`src/rtl/phase_sequencer_pkg.sv`:
```
// Shared types and constants for the phase sequencer.
package phase_sequencer_pkg;

    localparam int NUM_PHASES_DEF = 5;
    localparam int PHASE_W        = 3;

    typedef enum logic [1:0] {
        ST_IDLE,
        ST_RUN,
        ST_STEP,
        ST_HALTED
    } state_e;

endpackage

```
`src/rtl/phase_sequencer_button_conditioner.sv`:
```
// Raw button -> 2-flop synchronizer -> debounce -> one-cycle press pulse.
// The debounced level only flips after the synchronized level has disagreed
// with it for DEBOUNCE_CYCLES consecutive cycles, in either direction, so a
// held button yields a single pulse and must be released to re-arm.
module button_conditioner #(
    parameter int DEBOUNCE_CYCLES = 4
) (
    input  logic clock,
    input  logic reset,
    input  logic btn_n,
    output logic press
);

    localparam int CW = (DEBOUNCE_CYCLES > 1) ? $clog2(DEBOUNCE_CYCLES) : 1;
    localparam logic [CW-1:0] CNT_MAX = CW'(DEBOUNCE_CYCLES - 1);

    logic          sync1_q, sync1_d;
    logic          sync2_q, sync2_d;
    logic          pressed_q, pressed_d;
    logic [CW-1:0] cnt_q, cnt_d;
    logic          pulse_q, pulse_d;
    logic          lvl_low;

    // Synchronize, then count consecutive cycles of disagreement with the
    // debounced level; fire the pulse on the release->pressed flip only.
    always_comb begin
        sync1_d   = btn_n;
        sync2_d   = sync1_q;
        pressed_d = pressed_q;
        cnt_d     = '0;
        pulse_d   = 1'b0;
        lvl_low   = ~sync2_q;
        if (lvl_low != pressed_q) begin
            if (cnt_q == CNT_MAX) begin
                pressed_d = lvl_low;
                pulse_d   = lvl_low;
            end else begin
                cnt_d = cnt_q + CW'(1);
            end
        end
    end

    // Reset loads the released state.
    always_ff @(posedge clock) begin
        if (!reset) begin
            sync1_q   <= 1'b1;
            sync2_q   <= 1'b1;
            pressed_q <= 1'b0;
            cnt_q     <= '0;
            pulse_q   <= 1'b0;
        end else begin
            sync1_q   <= sync1_d;
            sync2_q   <= sync2_d;
            pressed_q <= pressed_d;
            cnt_q     <= cnt_d;
            pulse_q   <= pulse_d;
        end
    end

    assign press = pulse_q;

endmodule

```
`src/rtl/phase_sequencer.sv`:
```
// Instruction phase sequencer: run/stop and single-step buttons, halt input,
// registered phase outputs and a completed-instruction counter.
module phase_sequencer
    import phase_sequencer_pkg::*;
#(
    parameter int NUM_PHASES      = NUM_PHASES_DEF,
    parameter int DEBOUNCE_CYCLES = 4,
    parameter int CNT_W           = 16
) (
    input  logic               clock,
    input  logic               reset,
    input  logic               exec_n,
    input  logic               step_n,
    input  logic               halt,
    output logic [PHASE_W-1:0] phase,
    output logic               phase_valid,
    output logic               phase_last,
    output logic               running,
    output logic               halted,
    output logic [CNT_W-1:0]   instr_count
);

    localparam logic [PHASE_W-1:0] LAST_PH = PHASE_W'(NUM_PHASES - 1);

    logic exec_press, step_press;

    button_conditioner #(.DEBOUNCE_CYCLES(DEBOUNCE_CYCLES)) u_exec_btn (
        .clock (clock),
        .reset (reset),
        .btn_n (exec_n),
        .press (exec_press)
    );

    button_conditioner #(.DEBOUNCE_CYCLES(DEBOUNCE_CYCLES)) u_step_btn (
        .clock (clock),
        .reset (reset),
        .btn_n (step_n),
        .press (step_press)
    );

    state_e             state_q, state_d;
    logic [PHASE_W-1:0] phase_q, phase_d;
    logic               phase_valid_q, phase_valid_d;
    logic               phase_last_q, phase_last_d;
    logic               stop_pending_q, stop_pending_d;
    logic               halt_pending_q, halt_pending_d;
    logic [CNT_W-1:0]   instr_count_q, instr_count_d;
    logic               halt_seen;

    // Next state, phase stepping and pending flags. A halt in the last phase
    // still counts for that boundary, hence halt_seen rather than the flop.
    always_comb begin
        halt_seen      = halt_pending_q | (halt & phase_valid_q);
        state_d        = state_q;
        phase_d        = phase_q;
        phase_valid_d  = phase_valid_q;
        stop_pending_d = stop_pending_q;
        halt_pending_d = halt_seen;
        instr_count_d  = instr_count_q + CNT_W'(phase_last_q);

        if (phase_valid_q)
            phase_d = phase_last_q ? '0 : phase_q + PHASE_W'(1);

        unique case (state_q)
            ST_IDLE: begin
                if (exec_press || step_press) begin
                    state_d       = exec_press ? ST_RUN : ST_STEP;
                    phase_d       = '0;
                    phase_valid_d = 1'b1;
                end
            end
            ST_RUN: begin
                if (exec_press)
                    stop_pending_d = 1'b1;
                if (phase_last_q) begin
                    if (halt_seen) begin
                        state_d       = ST_HALTED;
                        phase_valid_d = 1'b0;
                    end else if (stop_pending_d) begin
                        state_d       = ST_IDLE;
                        phase_valid_d = 1'b0;
                    end
                    stop_pending_d = 1'b0;
                    halt_pending_d = 1'b0;
                end
            end
            ST_STEP: begin
                if (phase_last_q) begin
                    state_d        = halt_seen ? ST_HALTED : ST_IDLE;
                    phase_valid_d  = 1'b0;
                    stop_pending_d = 1'b0;
                    halt_pending_d = 1'b0;
                end
            end
            ST_HALTED: begin
                phase_d        = '0;
                phase_valid_d  = 1'b0;
                stop_pending_d = 1'b0;
                halt_pending_d = 1'b0;
            end
            default: begin
                state_d       = ST_IDLE;
                phase_d       = '0;
                phase_valid_d = 1'b0;
            end
        endcase

        phase_last_d = phase_valid_d && (phase_d == LAST_PH);
    end

    // State and output registers; reset abandons any in-flight instruction.
    always_ff @(posedge clock) begin
        if (!reset) begin
            state_q        <= ST_IDLE;
            phase_q        <= '0;
            phase_valid_q  <= 1'b0;
            phase_last_q   <= 1'b0;
            stop_pending_q <= 1'b0;
            halt_pending_q <= 1'b0;
            instr_count_q  <= '0;
        end else begin
            state_q        <= state_d;
            phase_q        <= phase_d;
            phase_valid_q  <= phase_valid_d;
            phase_last_q   <= phase_last_d;
            stop_pending_q <= stop_pending_d;
            halt_pending_q <= halt_pending_d;
            instr_count_q  <= instr_count_d;
        end
    end

    assign phase       = phase_q;
    assign phase_valid = phase_valid_q;
    assign phase_last  = phase_last_q;
    assign running     = (state_q == ST_RUN) || (state_q == ST_STEP);
    assign halted      = (state_q == ST_HALTED);
    assign instr_count = instr_count_q;

endmodule

```
`config.mk`:
```
export PLATFORM = asap7
export DESIGN_NAME = phase_sequencer
export DESIGN_NICKNAME = d
export VERILOG_FILES = /design/src/rtl/phase_sequencer_pkg.sv /design/src/rtl/phase_sequencer_button_conditioner.sv /design/src/rtl/phase_sequencer.sv
export SDC_FILE = /design/constraint.sdc
export NUM_CORES = 1
export LEC_CHECK = 0
export ABC_AREA = 1
export BUFFER_PORTS_ARGS = -buffer_cell BUFx2_ASAP7_75t_R
export CAP_MARGIN = 20
export CORE_ASPECT_RATIO = 0.75
export CORE_MARGIN = 1
export CORE_UTILIZATION = 45
export CORNER = BC
export CTS_BUF_LIST = BUFx8_ASAP7_75t_R
export DETAILED_ROUTE_END_ITERATION = 16
export PLACE_DENSITY = 0.67
export SYNTH_ARGS = -nofsm -noshare
export SYNTH_HDL_FRONTEND = slang
export SYNTH_SLANG_ARGS = --single-unit
```
`constraint.sdc`:
```
# times in ps, capacitances in fF
create_clock -name clock -period 254 [get_ports clock]
set_clock_uncertainty 15 [all_clocks]
set_input_delay 12.7 -clock clock [delete_from_list [all_inputs] [get_ports clock]]
set_output_delay 12.7 -clock clock [all_outputs]
set_load 2 [all_outputs]
```
## After elaboration in Yosys (flattened, before gate mapping)

Cells that the tools add are included.

| storage, ports and cells | value |
|---|---|
| bits in registers | 37 |
| latch bits | 0 |
| memory bits (writable) | 0 |
| bits in read-only memories | 0 |
| output and inout bits | 23 |
| memories | 0 |

| operators by class | value |
|---|---|
| add/subtract/negate cells | 4 |
| multiply operators | 0 |
| divide/modulo/power cells | 0 |
| order comparisons | 0 |
| equality and inequality tests | 12 |
| shifts and indexed selects | 0 |
| muxes and demuxes | 25 |
| bitwise operators | 7 |
| reduce and logical (&&, ||, !) cells | 15 |

Operators by type and width:

| operator | number |
|---|---|
| 16-bit by 1-bit adder with 16-bit output | 1 |
| 2-bit 2-to-1 mux | 7 |
| 1-bit 2-to-1 mux | 10 |
| 3-bit 2-to-1 mux | 3 |
| 2-bit equality test (second input constant) | 4 |
| 2-bit != test (second input constant) | 3 |
| 2-bit one-hot mux with 3 select lines | 1 |
| 3-bit one-hot mux with 2 select lines | 1 |
| 2-bit AND reduction | 3 |
| 3-bit AND reduction | 2 |
| 3-bit nonzero test | 2 |
| 3-bit OR reduction | 2 |
| 1-bit NOT | 5 |
| 5-bit AND reduction | 1 |
| 2-bit by 1-bit adder with 2-bit output (second input constant) | 2 |
| 1-bit one-hot mux with 4 select lines | 1 |
| 3-bit by 1-bit adder with 3-bit output (second input constant) | 1 |
| 3-bit equality test (second input constant) | 1 |
| 3-bit by 2-bit != test with 1-bit output (second input constant) | 1 |
| 1-bit one-hot mux with 3 select lines | 1 |
| 2-bit by 1-bit equality test with 1-bit output (second input constant) | 1 |
| 2-bit logical NOT | 1 |
| 1-bit logical OR | 2 |
| 1-bit != test | 2 |
| 5 further kinds | 5 |

## Depth between registers and ports, before layout

Gate-level depths: netlist of run 1.

| logic depth | value |
|---|---|
| depth in word-level cells | 7 |
| mapped depth | 9 |
| gate-level depth less buffers | 8 |

## Modules after synthesis

Synthesis of run 1 repeated with hierarchy kept, for this count alone.

| second synthesis, totals | value |
|---|---|
| cell total of the unflattened synthesis | 213 |
| area, all modules | 26.448 µm² |

By module, submodules not included:

| module | instances | cells an instance | area an instance (µm²) | sequential area each (µm²) |
|---|---|---|---|---|
| phase_sequencer | 1 | 163 | 19.566 | 7.290 |
| button_conditioner | 2 | 25 | 3.441 | 1.750 |

## Worst setup path before layout of run 1

Ideal clock, no wire load.

| timing | value |
|---|---|
| path type | reg2reg |
| from | reg phase_last_q (netlist: phase_last) |
| to | reg instr_count_q[12] (netlist: instr_count[12]) |
| setup time | 15.1 ps |
| data arrival time | 160.9 ps |
| slack | 63.0 ps |
| stages on the path, launching flop included | 10 |
| buffers on the path | 1 |
| path through | DFFHQNx1 BUFx6f NOR2x2 NAND2x2 NOR2x2 NAND3x2 NOR2x2 NAND2x2 NAND2x2 NOR2x2 |

| on the way | value |
|---|---|
| word-level cells in the longest chain between the ends | 1 |

RTL lines:

| element | line | source |
|---|---|---|
| start: declaration | phase_sequencer.sv:44 | `logic phase_last_q, phase_last_d;` |
| start signal: assignment | phase_sequencer.sv:125 | `phase_last_q <= phase_last_d;` |
| 16-bit by 1-bit adder with 16-bit output | phase_sequencer.sv:59 | `instr_count_d = instr_count_q + CNT_W'(phase_last_q);` |
| end signal: assignment | phase_sequencer.sv:128 | `instr_count_q <= instr_count_d;` |
| end: declaration | phase_sequencer.sv:47 | `logic [CNT_W-1:0] instr_count_q, instr_count_d;` |

Every way passes these cells.
A chain may end at the register's enable or synchronous reset.

## Worst setup path after layout of run 1

Same ends and word-level chain as after synthesis.

==> results of run 1 <==
[Yosys cell counts, drive strengths merged (3+ instances only)]
cell type,count,area share (%)
AND2,8,2.7
OAI21,8,3.6
AND3,14,4.8
DFFHQN,37,42
NAND2,26,9.7
AO21,8,2.7
BUF,4,1.5
NAND3,4,3.0
AOI21,7,3.2
OA21,10,4.0
INV,41,7.1
NOR2,22,8.6
OR2,3,1.0
OR4,3,1.2
[stage by stage]
step           hold slack, ps  cell area, um2
2_1_floorplan            2.94            25.8
3_3_place_gp             14.3            28.7
3_5_place_dp             14.5            28.7
4_1_cts                  6.94            30.5
5_1_grt                  8.89            30.5
6_report                 6.98            30.5
[sequential cells by signal, summed over array words and instances, names as in the netlist]
| name | flops |
|---|---|
| u_step_btn.sync2_q | 1 |
| u_step_btn.press | 1 |
| u_step_btn.sync1_q | 1 |
| stop_pending_q | 1 |
| phase_last | 1 |
| instr_count | 16 |
| u_step_btn.pressed_q | 1 |
| u_exec_btn.sync2_q | 1 |
| state_q | 2 |
| u_step_btn.cnt_q | 2 |
| phase | 3 |
| halt_pending_q | 1 |
| u_exec_btn.sync1_q | 1 |
| u_exec_btn.press | 1 |
| phase_valid | 1 |
| u_exec_btn.pressed_q | 1 |
| u_exec_btn.cnt_q | 2 |
[path summary, 6_finish.rpt]
| path | end | cells past startpoint |
|---|---|---|
| setup / recovery | instr_count[12] | 8 |
| hold / removal | u_step_btn.sync2_q | 3 |
| setup reg to reg | instr_count[12] | 8 |
| hold reg to reg | u_exec_btn.sync2_q | 1 |
[where the power goes]
group	switching [uW]	internal [uW]	leakage, uW
clock	78.0	110	0.000978
combinational	74.1	48.8	0.0116
sequential	13.7	233	0.00598
total	166	392	0.0186
[logic make-up (layout without fill, tap and decap cells)]
logic type,count (synthesis),in the layout
buf+inv,45,84
xor+xnor,2,2
compound gates,36,36
simple gates,85,85
flops,37,37
[layout make-up]
class / instances / area, um2 / area share [%]
multi-input cells: 123 / 12.8 / 41.9
flip-flops and latches: 37 / 10.8 / 35.4
repair buffers: 35 / 2.55 / 8.38
inverters: 41 / 1.84 / 6.03
well taps: 46 / 1.34 / 4.40
clock buffers: 6 / 1.05 / 3.45
clock inverters: 2 / 0.117 / 0.383
[worst max-delay path: cells and delay by family (launching register included)]
kind          cells  cell delay (ps)
flops             1               58
simple gates      8              124
[metal layers]
layer / vias up / part of all wire (%) / global-route usage [%]
M7: - / 0 / 0
M6: 0 / 0 / 0
M2: 901 / 47 / 13.3
M1: 717 / - / -
M4: 19 / 7.2 / 2.52
M3: 72 / 42 / 9.86
M5: 0 / 3.6 / 2.07
[repair_timing]
action	4_1_cts	5_1_grt
hold buffers	8	0
endpoints found under the hold margin	5	0
setup buffers	0	0
==> impl_metrics.ini, run 1 <==
[outcome]
outcome = finished clean

[final_layout]
drive_above_1_share_pct = 32.8
final_common_cell = INVx1
final_cells = 290
nets = 248
mostFrequentLayoutCells = INVx1 (39), DFFHQNx1 (37), BUFx2 (35)
area_delta_synth_final_pct = 18.2
final_util_pct = 56.4
num-fill-cells = 308
diodes = 0

[floorplan]
die_w_um = 10.7
dieArea_um2 = 91.9
core-area_um2 = 54.0
start_util_pct = 47.7
die_h_um = 8.55
ios = 28
rows = 23

[setup_path]
path_cells = NOR2x2 > NAND2x2 > NOR2x2 > NAND3x2 > NOR2x2 > NAND2x2 > NAND2x2 > NOR2x2
cp-startpoint = phase_last
critPathKind = reg -> reg
crit_path_max_fanout = 6
max_stage_delay_ps = 58
cpMostUsedCell = NOR2x2
start_kind = flip-flop
critPathSlowestCell = DFFHQNx1
r2r_start = phase_last
critical_path_arrival_ps = 221
required_ps = 268
critPathCaptureType = flip-flop
rrSetupSlack_ps = 47

[global_route]
grt_max_degree = 27
grt_overflow = 0
gr-usage-all-layers_pct = 5.61
grt_pass1_vias = 1649
grt_pass1_wl_um = 669

[timing]
relSlewSlack_pct = 73.2
hold_viol_final = 0
worst_pin_slew_ps = 85.9
layout_min_cycle_time_ps = 207
rsz0062_at_grt = no
finalSetupTns_ps = 0
min_period_over_period_pct = 81.6
slew_violations = 0
max_freq_mhz = 4820
setup_violations = 0
setup_ws_ps = 46.7

[place]
dpl.hpwl_um = 291
port_buffers = 27
dp_cells = 274
dp_slack_ps = 42.6
gp_congestion = 0.529

[detailed_routing]
detail-route-antenna-nets = 0
wl_m3_um = 163
wl_um = 389
viasPerCell = 5.89
drt_pass1_iterations = 3
route.detailed.drc = 0
drtIter0Drc = 26
m2Wirelength_um = 182
vias = 1709
wl_m4_um = 28
wl_per_cell_um = 1.34

[clock_tree]
numCtsBuffers = 5
clk_path_buf_depth = 2
cts-root-buf = BUFx8
cts-resized-gates = 0
htree_levels = 2
path_clk_slew_ps = 11
clock-sinks = 37
insertion_delay_ps = 36
cts_tree = done

[yosys]
mappedNetlistArea_um2 = 25.8
yosys.area_share.simple_pct = 33.5
synthCells = 205
yosys.area_share.adder_pct = 0
synth_ff_type = DFFHQNx1
synth_xor_area_share_pct = 1.24
ys_seq_area_share_pct = 41.9
yosys.cell_types.count = 26
synth_comb_area_leader = simple AND/OR/NAND/NOR gates
synth.avg_cell_area_um2 = 0.126
postSynth.asyncResetShare_pct = 0
ys_warn_count = 1
ys_ff_latch = 37
synth-compound-area-share_pct = 14.8
syn_nets = 210

[min_path]
min-delay-start = reset
hold_path.class = in -> reg

[power_and_ir_drop]
fin_total_pwr_uw = 557
power_leakage_uw = 0.0186
vdd_ir_drop_max_uv = 6230
power_density_nw_per_um2 = 18300

[flow_run]
drv_cap = 0
(Power assumes the default switching activity.)
==> run 2: changes to the inputs <==
--- a/config.mk
+++ b/config.mk
@@ -14,7 +14,7 @@
 export CORNER = BC
 export CTS_BUF_LIST = BUFx8_ASAP7_75t_R
 export DETAILED_ROUTE_END_ITERATION = 16
-export PLACE_DENSITY = 0.67
+export PLACE_DENSITY = 0.69
 export SYNTH_ARGS = -nofsm -noshare
 export SYNTH_HDL_FRONTEND = slang
 export SYNTH_SLANG_ARGS = --single-unit
==> constraint.sdc (replaced) <==
# times in ps, capacitances in fF
create_clock -name clock -period 180 [get_ports clock]
set_clock_uncertainty 15 [all_clocks]
set_input_delay 9 -clock clock [delete_from_list [all_inputs] [get_ports clock]]
set_output_delay 9 -clock clock [all_outputs]
set_load 2 [all_outputs]
==> run 2 against run 1 <==
  * Sequential power increased by 38%
  * Sequential share of layout area decreased by 2.0 points
  * First-iteration DRC count decreased by 35%
  * Setup slack got worse by 40 ps
  * Critical path depth decreased by 4
  * Design area increased by 6.0%
  * Largest cell class unchanged
  * Highest routed layer unchanged
==> impl_metrics.ini, run 2 (synthesis gave the netlist of run 1 again) <==
[outcome]
outcome = finished clean

[place]
dp_slack_ps = 2.03
dp_cells = 293
port_buffers = 27
dpl.hpwl_um = 309
dpl_cell_area_um2 = 30.4
gp_congestion = 0.523

[setup_path]
crit_path_max_fanout = 4
r2r_start = instr_count[0]
critical-path-top-delay-family = flip-flops
r2r_cells = 8
rrSetupSlack_ps = 8
crit_buf_inv = 2
critPathKind = reg -> out
max_stage_delay_ps = 47
critical_path_arrival_ps = 149
cp_num_cells = 4
critPathSlowestCell = DFFHQNx1
required_ps = 156
path_cells = AND2x2 > NOR2x1 > BUFx3 > BUFx2
critPathCaptureType = output pin
reg2reg_to = instr_count[8]
start_kind = flip-flop

[timing]
slew_violations = 0
rsz0062_at_grt = no
finalSetupTns_ps = 0
setup_ws_ps = 6.86
worst_pin_slew_ps = 71.2
setup_violations = 0
relSlewSlack_pct = 77.8
min_period_over_period_pct = 96.2
max_freq_mhz = 5780
hold_ws_ps = 7.25
hold_viol_final = 0
layout_min_cycle_time_ps = 173

[detailed_routing]
vias = 1718
routed.top_layer = M5
drt_pass1_iterations = 3
viasPerCell = 5.52
m2Wirelength_um = 174
route.detailed.drc = 0
wl_m3_um = 164
wl_um = 385
detail-route-antenna-nets = 0
wl_m4_um = 32
wl_per_cell_um = 1.24
drtIter0Drc = 17

[floorplan]
ios = 28
die_h_um = 8.55
dieArea_um2 = 91.9
rows = 23
core-area_um2 = 54.0
start_util_pct = 47.7
die_w_um = 10.7

[final_layout]
num-fill-cells = 322
nets = 269
fin_area_um2 = 32.3
final_cells = 311
area_delta_synth_final_pct = 25.2
largest_reg_flops = 16
final_common_cell = INVx1
mostFrequentLayoutCells = INVx1 (39), DFFHQNx1 (37), BUFx2 (36)
drive_above_1_share_pct = 38.1
diodes = 0

[global_route]
grt_overflow = 0
grt_pass1_wl_um = 670
gr-usage-all-layers_pct = 5.61
grt_max_degree = 23
grt_pass1_vias = 1666

[clock_tree]
cts-resized-gates = 0
cts-root-buf = BUFx8
htree_levels = 2
cts_tree = done
numCtsBuffers = 5
insertion_delay_ps = 36
clk_path_buf_depth = 2
clock-sinks = 37
path_clk_slew_ps = 12

[min_path]
min_delay_path_depth = 4
min-delay-start = reset
hold_path.class = in -> reg
whs_endpoint = instr_count[13]

[power_and_ir_drop]
power_leakage_uw = 0.0214
power_density_nw_per_um2 = 25000
vdd_ir_drop_max_uv = 9770

[flow_run]
drv_cap = 0
-- run 2: cell count changes in the layout (fill, tap and decap cells not counted), sizes merged --
cell  before  now
BUF       41   62
-- run 2: metrics by stage --
stage / utilization [%] / power (uW)
2_1_floorplan: - / 505
3_3_place_gp: 56.3 / 550
3_5_place_dp: 56.3 / 550
4_1_cts: 59.6 / 810
5_1_grt: 59.8 / 830
6_report: 59.8 / 806
-- run 2: final cells by class --
type	count	area [um2]	share of cell area [%]
clock inverter	2	0.117	0.361
tap	46	1.34	4.16
timing repair buffer	56	4.37	13.6
sequential	37	10.8	33.4
inverter	41	1.84	5.69
clock buffer	6	1.05	3.25
multi-input combinational	123	12.8	39.6
-- run 2: what timing repair did --
action                                  CTS  global route
hold buffers                              9             0
setup buffers                             0             1
endpoints found under the hold margin    15             0
endpoints found under the setup margin    0             1
-- run 2: worst min-delay path, delay by kind of cell --
family | cells | cell delay (ps)
buf+inv | 2 | 41
compound gates | 2 | 17
-- run 2: worst max-delay path by stage --
| stage | startpoint | endpoint | slack (ps) |
|---|---|---|---|
| 6_report | state_q[1] | running | 7 |
| 5_1_grt | state_q[1] | running | 0.7 |
| 4_1_cts | instr_count[1] | instr_count[8] | 5 |
| 3_5_place_dp | instr_count[1] | instr_count[12] | 2 |
| 3_3_place_gp | instr_count[1] | instr_count[12] | 4 |
| 2_1_floorplan | phase_last | instr_count[12] | -11 |
-- run 2: metal layers --
layer	track usage [%]	up-vias
M1	-	759
M6	0	0
M5	2.30	0
M7	0	-
M3	9.56	58
M2	13.3	882
M4	2.65	19
-- run 2: power breakdown --
part	switching [uW]	total [uW]	internal (uW)	leakage, uW
Combinational	114	202	87.8	0.0144
Sequential	12.1	341	329	0.00598
Clock	108	263	155	0.000978
==> run 3: changes to the inputs <==
--- a/config.mk
+++ b/config.mk
@@ -5,7 +5,6 @@
 export SDC_FILE = /design/constraint.sdc
 export NUM_CORES = 1
 export LEC_CHECK = 0
-export ABC_AREA = 1
 export BUFFER_PORTS_ARGS = -buffer_cell BUFx2_ASAP7_75t_R
 export CAP_MARGIN = 20
 export CORE_ASPECT_RATIO = 0.75
==> run 3 against run 2 <==
  * Synthesized cell count decreased by 9.3%
  * Critical path depth increased by 1
  * Global-route usage increased by 0.47 points
  * Critical path type is now reg -> reg
  * Cell count decreased by 6.1%
  * Power decreased by 26%
==> impl_metrics.ini, run 3 <==
[outcome]
outcome = finished clean

[place]
port_buffers = 27
gp_congestion = 0.519
dp_cells = 271
dpl.hpwl_um = 297

[clock_tree]
htree_levels = 2
insertion_delay_ps = 36
cts_tree = done
clk_path_buf_depth = 2
cts-root-buf = BUFx8
numCtsBuffers = 5
path_clk_slew_ps = 11
clock-sinks = 37

[power_and_ir_drop]
vdd_ir_drop_max_uv = 9100
fin_total_pwr_uw = 599
power_density_nw_per_um2 = 19400
power_leakage_uw = 0.0217

[final_layout]
drive_above_1_share_pct = 44.3
mostFrequentLayoutCells = BUFx2 (38), DFFHQNx1 (36), INVx1 (32)
final_common_cell = BUFx2
diodes = 0
area_delta_synth_final_pct = 27.7
num-fill-cells = 271
nets = 250
layout.area.seq_um2 = 10.8
largest_reg_flops = 16
final_cells = 292
final_util_pct = 59.2
multi_input_area_um2 = 11.4

[setup_path]
critPathSlowestCell = OR5x1
start_kind = flip-flop
path_cells = OR5x1 > BUFx3 > NOR3x2 > AND5x1 > AO21x1
r2r_start = phase_last
critPathCaptureType = flip-flop
reg2reg_to = instr_count[15]
max_stage_delay_ps = 40
cp_num_cells = 5
critPathKind = reg -> reg
required_ps = 194
crit_buf_inv = 1
rrSetupSlack_ps = 3
critical_path_arrival_ps = 190
r2r_cells = 5
crit_path_max_fanout = 6
critical-path-top-delay-family = simple AND/OR/NAND/NOR gates

[yosys]
yosys.cell_types.count = 28
synth_ff_type = DFFHQNx1
synth.avg_cell_area_um2 = 0.130
postSynth.asyncResetShare_pct = 0
synth.most_common_cell = DFFHQNx1
ys_seq_area_share_pct = 44.5
syn_nets = 191
yosys.area.top_type = DFFHQNx1
synthTopCellsByArea = DFFHQNx1 (44%), AND3x1 (6.1%), INVx1 (5.6%)
ys_ff_latch = 37
synth_top_cell_area_share_pct = 44.5
synthCells = 186
ys_warn_count = 1
mappedNetlistArea_um2 = 24.2
synth_common_cells = DFFHQNx1 (37), INVx1 (31), AND3x1 (17), AO21x1 (10), OA21x2 (10)

[min_path]
min_delay_path_depth = 5
whs_endpoint = u_exec_btn.sync1_q
hold_path.class = in -> reg
min-delay-start = exec_n

[timing]
relSlewSlack_pct = 87.2
hold_ws_ps = 7.66
finalSetupTns_ps = 0
rsz0062_at_grt = no
max_freq_mhz = 5660
hold_viol_final = 0
worst_pin_slew_ps = 41.0
layout_min_cycle_time_ps = 177
slew_violations = 0
min_period_over_period_pct = 98.2
setup_violations = 0

[detailed_routing]
drtIter0Drc = 35
wl_um = 416
drt_pass1_iterations = 2
detail-route-antenna-nets = 0
viasPerCell = 6.02
route.detailed.drc = 0
vias = 1757
wl_per_cell_um = 1.42

[global_route]
gr-usage-all-layers_pct = 6.08
grt_pass1_wl_um = 689
grt_pass1_vias = 1641
grt_max_degree = 18
grt_overflow = 0

[floorplan]
die_h_um = 8.36
core-area_um2 = 52.3
dieArea_um2 = 87.5
rows = 23
die_w_um = 10.5
start_util_pct = 46.3
ios = 28

[flow_run]
drv_cap = 0
==> run 3: cell types whose count changed in the layout (fill, tap and decap cells not counted), sizes merged, moves of 4 or more <==
| cell | previous run | this run |
|---|---|---|
| XNOR2 | 0 | 4 |
| AND4 | 0 | 4 |
| NOR2 | 22 | 4 |
| NAND3 | 4 | 0 |
| BUF | 62 | 68 |
| AOI21 | 7 | 0 |
| OR3 | 1 | 8 |
| NAND2 | 26 | 7 |
| OAI21 | 8 | 3 |
| INV | 43 | 33 |
==> run 3: cell families (layout without fill, tap and decap cells) <==
family | count (synthesis) | count (layout) | share of synthesized area (%)
adders and majority gates | 1 | 1 | 0.541
and+or+nand+nor | 64 | 64 | 24.6
buffers and inverters | 41 | 101 | 8.96
DFF | 37 | 37 | 44.5
AOI/OAI and AO/OA | 35 | 35 | 16.1
xor gates and xnor gates | 8 | 8 | 5.29
==> run 3: repair_timing <==
action / CTS / global route
setup endpoints to repair: 2 / 2
setup buffers: 1 / 1
hold endpoints to repair: 15 / 0
gates resized for setup: 1 / 0
pin swaps: 1 / 2
hold buffers: 11 / 0
==> run 3: worst max-delay path by stage <==
stage,start,to,slack (ps)
CTS,instr_count[9],instr_count[13],1
detailed placement,instr_count[3],instr_count[6],-4
global route,phase_last,instr_count[15],0.5
finish,phase_last,instr_count[15],3
floorplan,instr_count[0],instr_count[13],-9
global placement,instr_count[0],instr_count[6],-3
==> run 3: cell type report <==
cell class	count	share of cell area [%]
multi-input cells	108	36.9
inverters	31	4.38
repair buffers	62	15.7
flip-flops and latches	37	34.9
well taps	46	4.33
clock buffers	6	3.39
clock inverters	2	0.377
==> run 3: worst min-delay path, delay by kind of cell <==
family        cells  cell delay, ps
buf+inv           4              46
simple gates      1              14
==> run 3: routing by layer <==
metal	track usage [%]	share of wire (%)	vias up	wire (um)
M3	11.1	46	72	191
M7	0	0	-	0
M4	2.30	6.3	23	26
M2	14.1	44	916	181
M1	-	-	746	-
M6	0	0	0	0
M5	2.40	3.8	0	16
==> run 3: report_power, final <==
group | switching [uW] | internal [uW]
Clock | 109 | 155
Sequential | 1.89 | 312
Combinational | 9.82 | 11.5
Total | 121 | 478
==> run 3: stage by stage <==
stage               setup WS, ps  area [um2]
floorplan                  -8.79        24.4
global placement           -2.60        28.8
detailed placement         -3.79        28.8
CTS                         1.38        30.9
global route               0.475        31.0
finish                      3.32        31.0
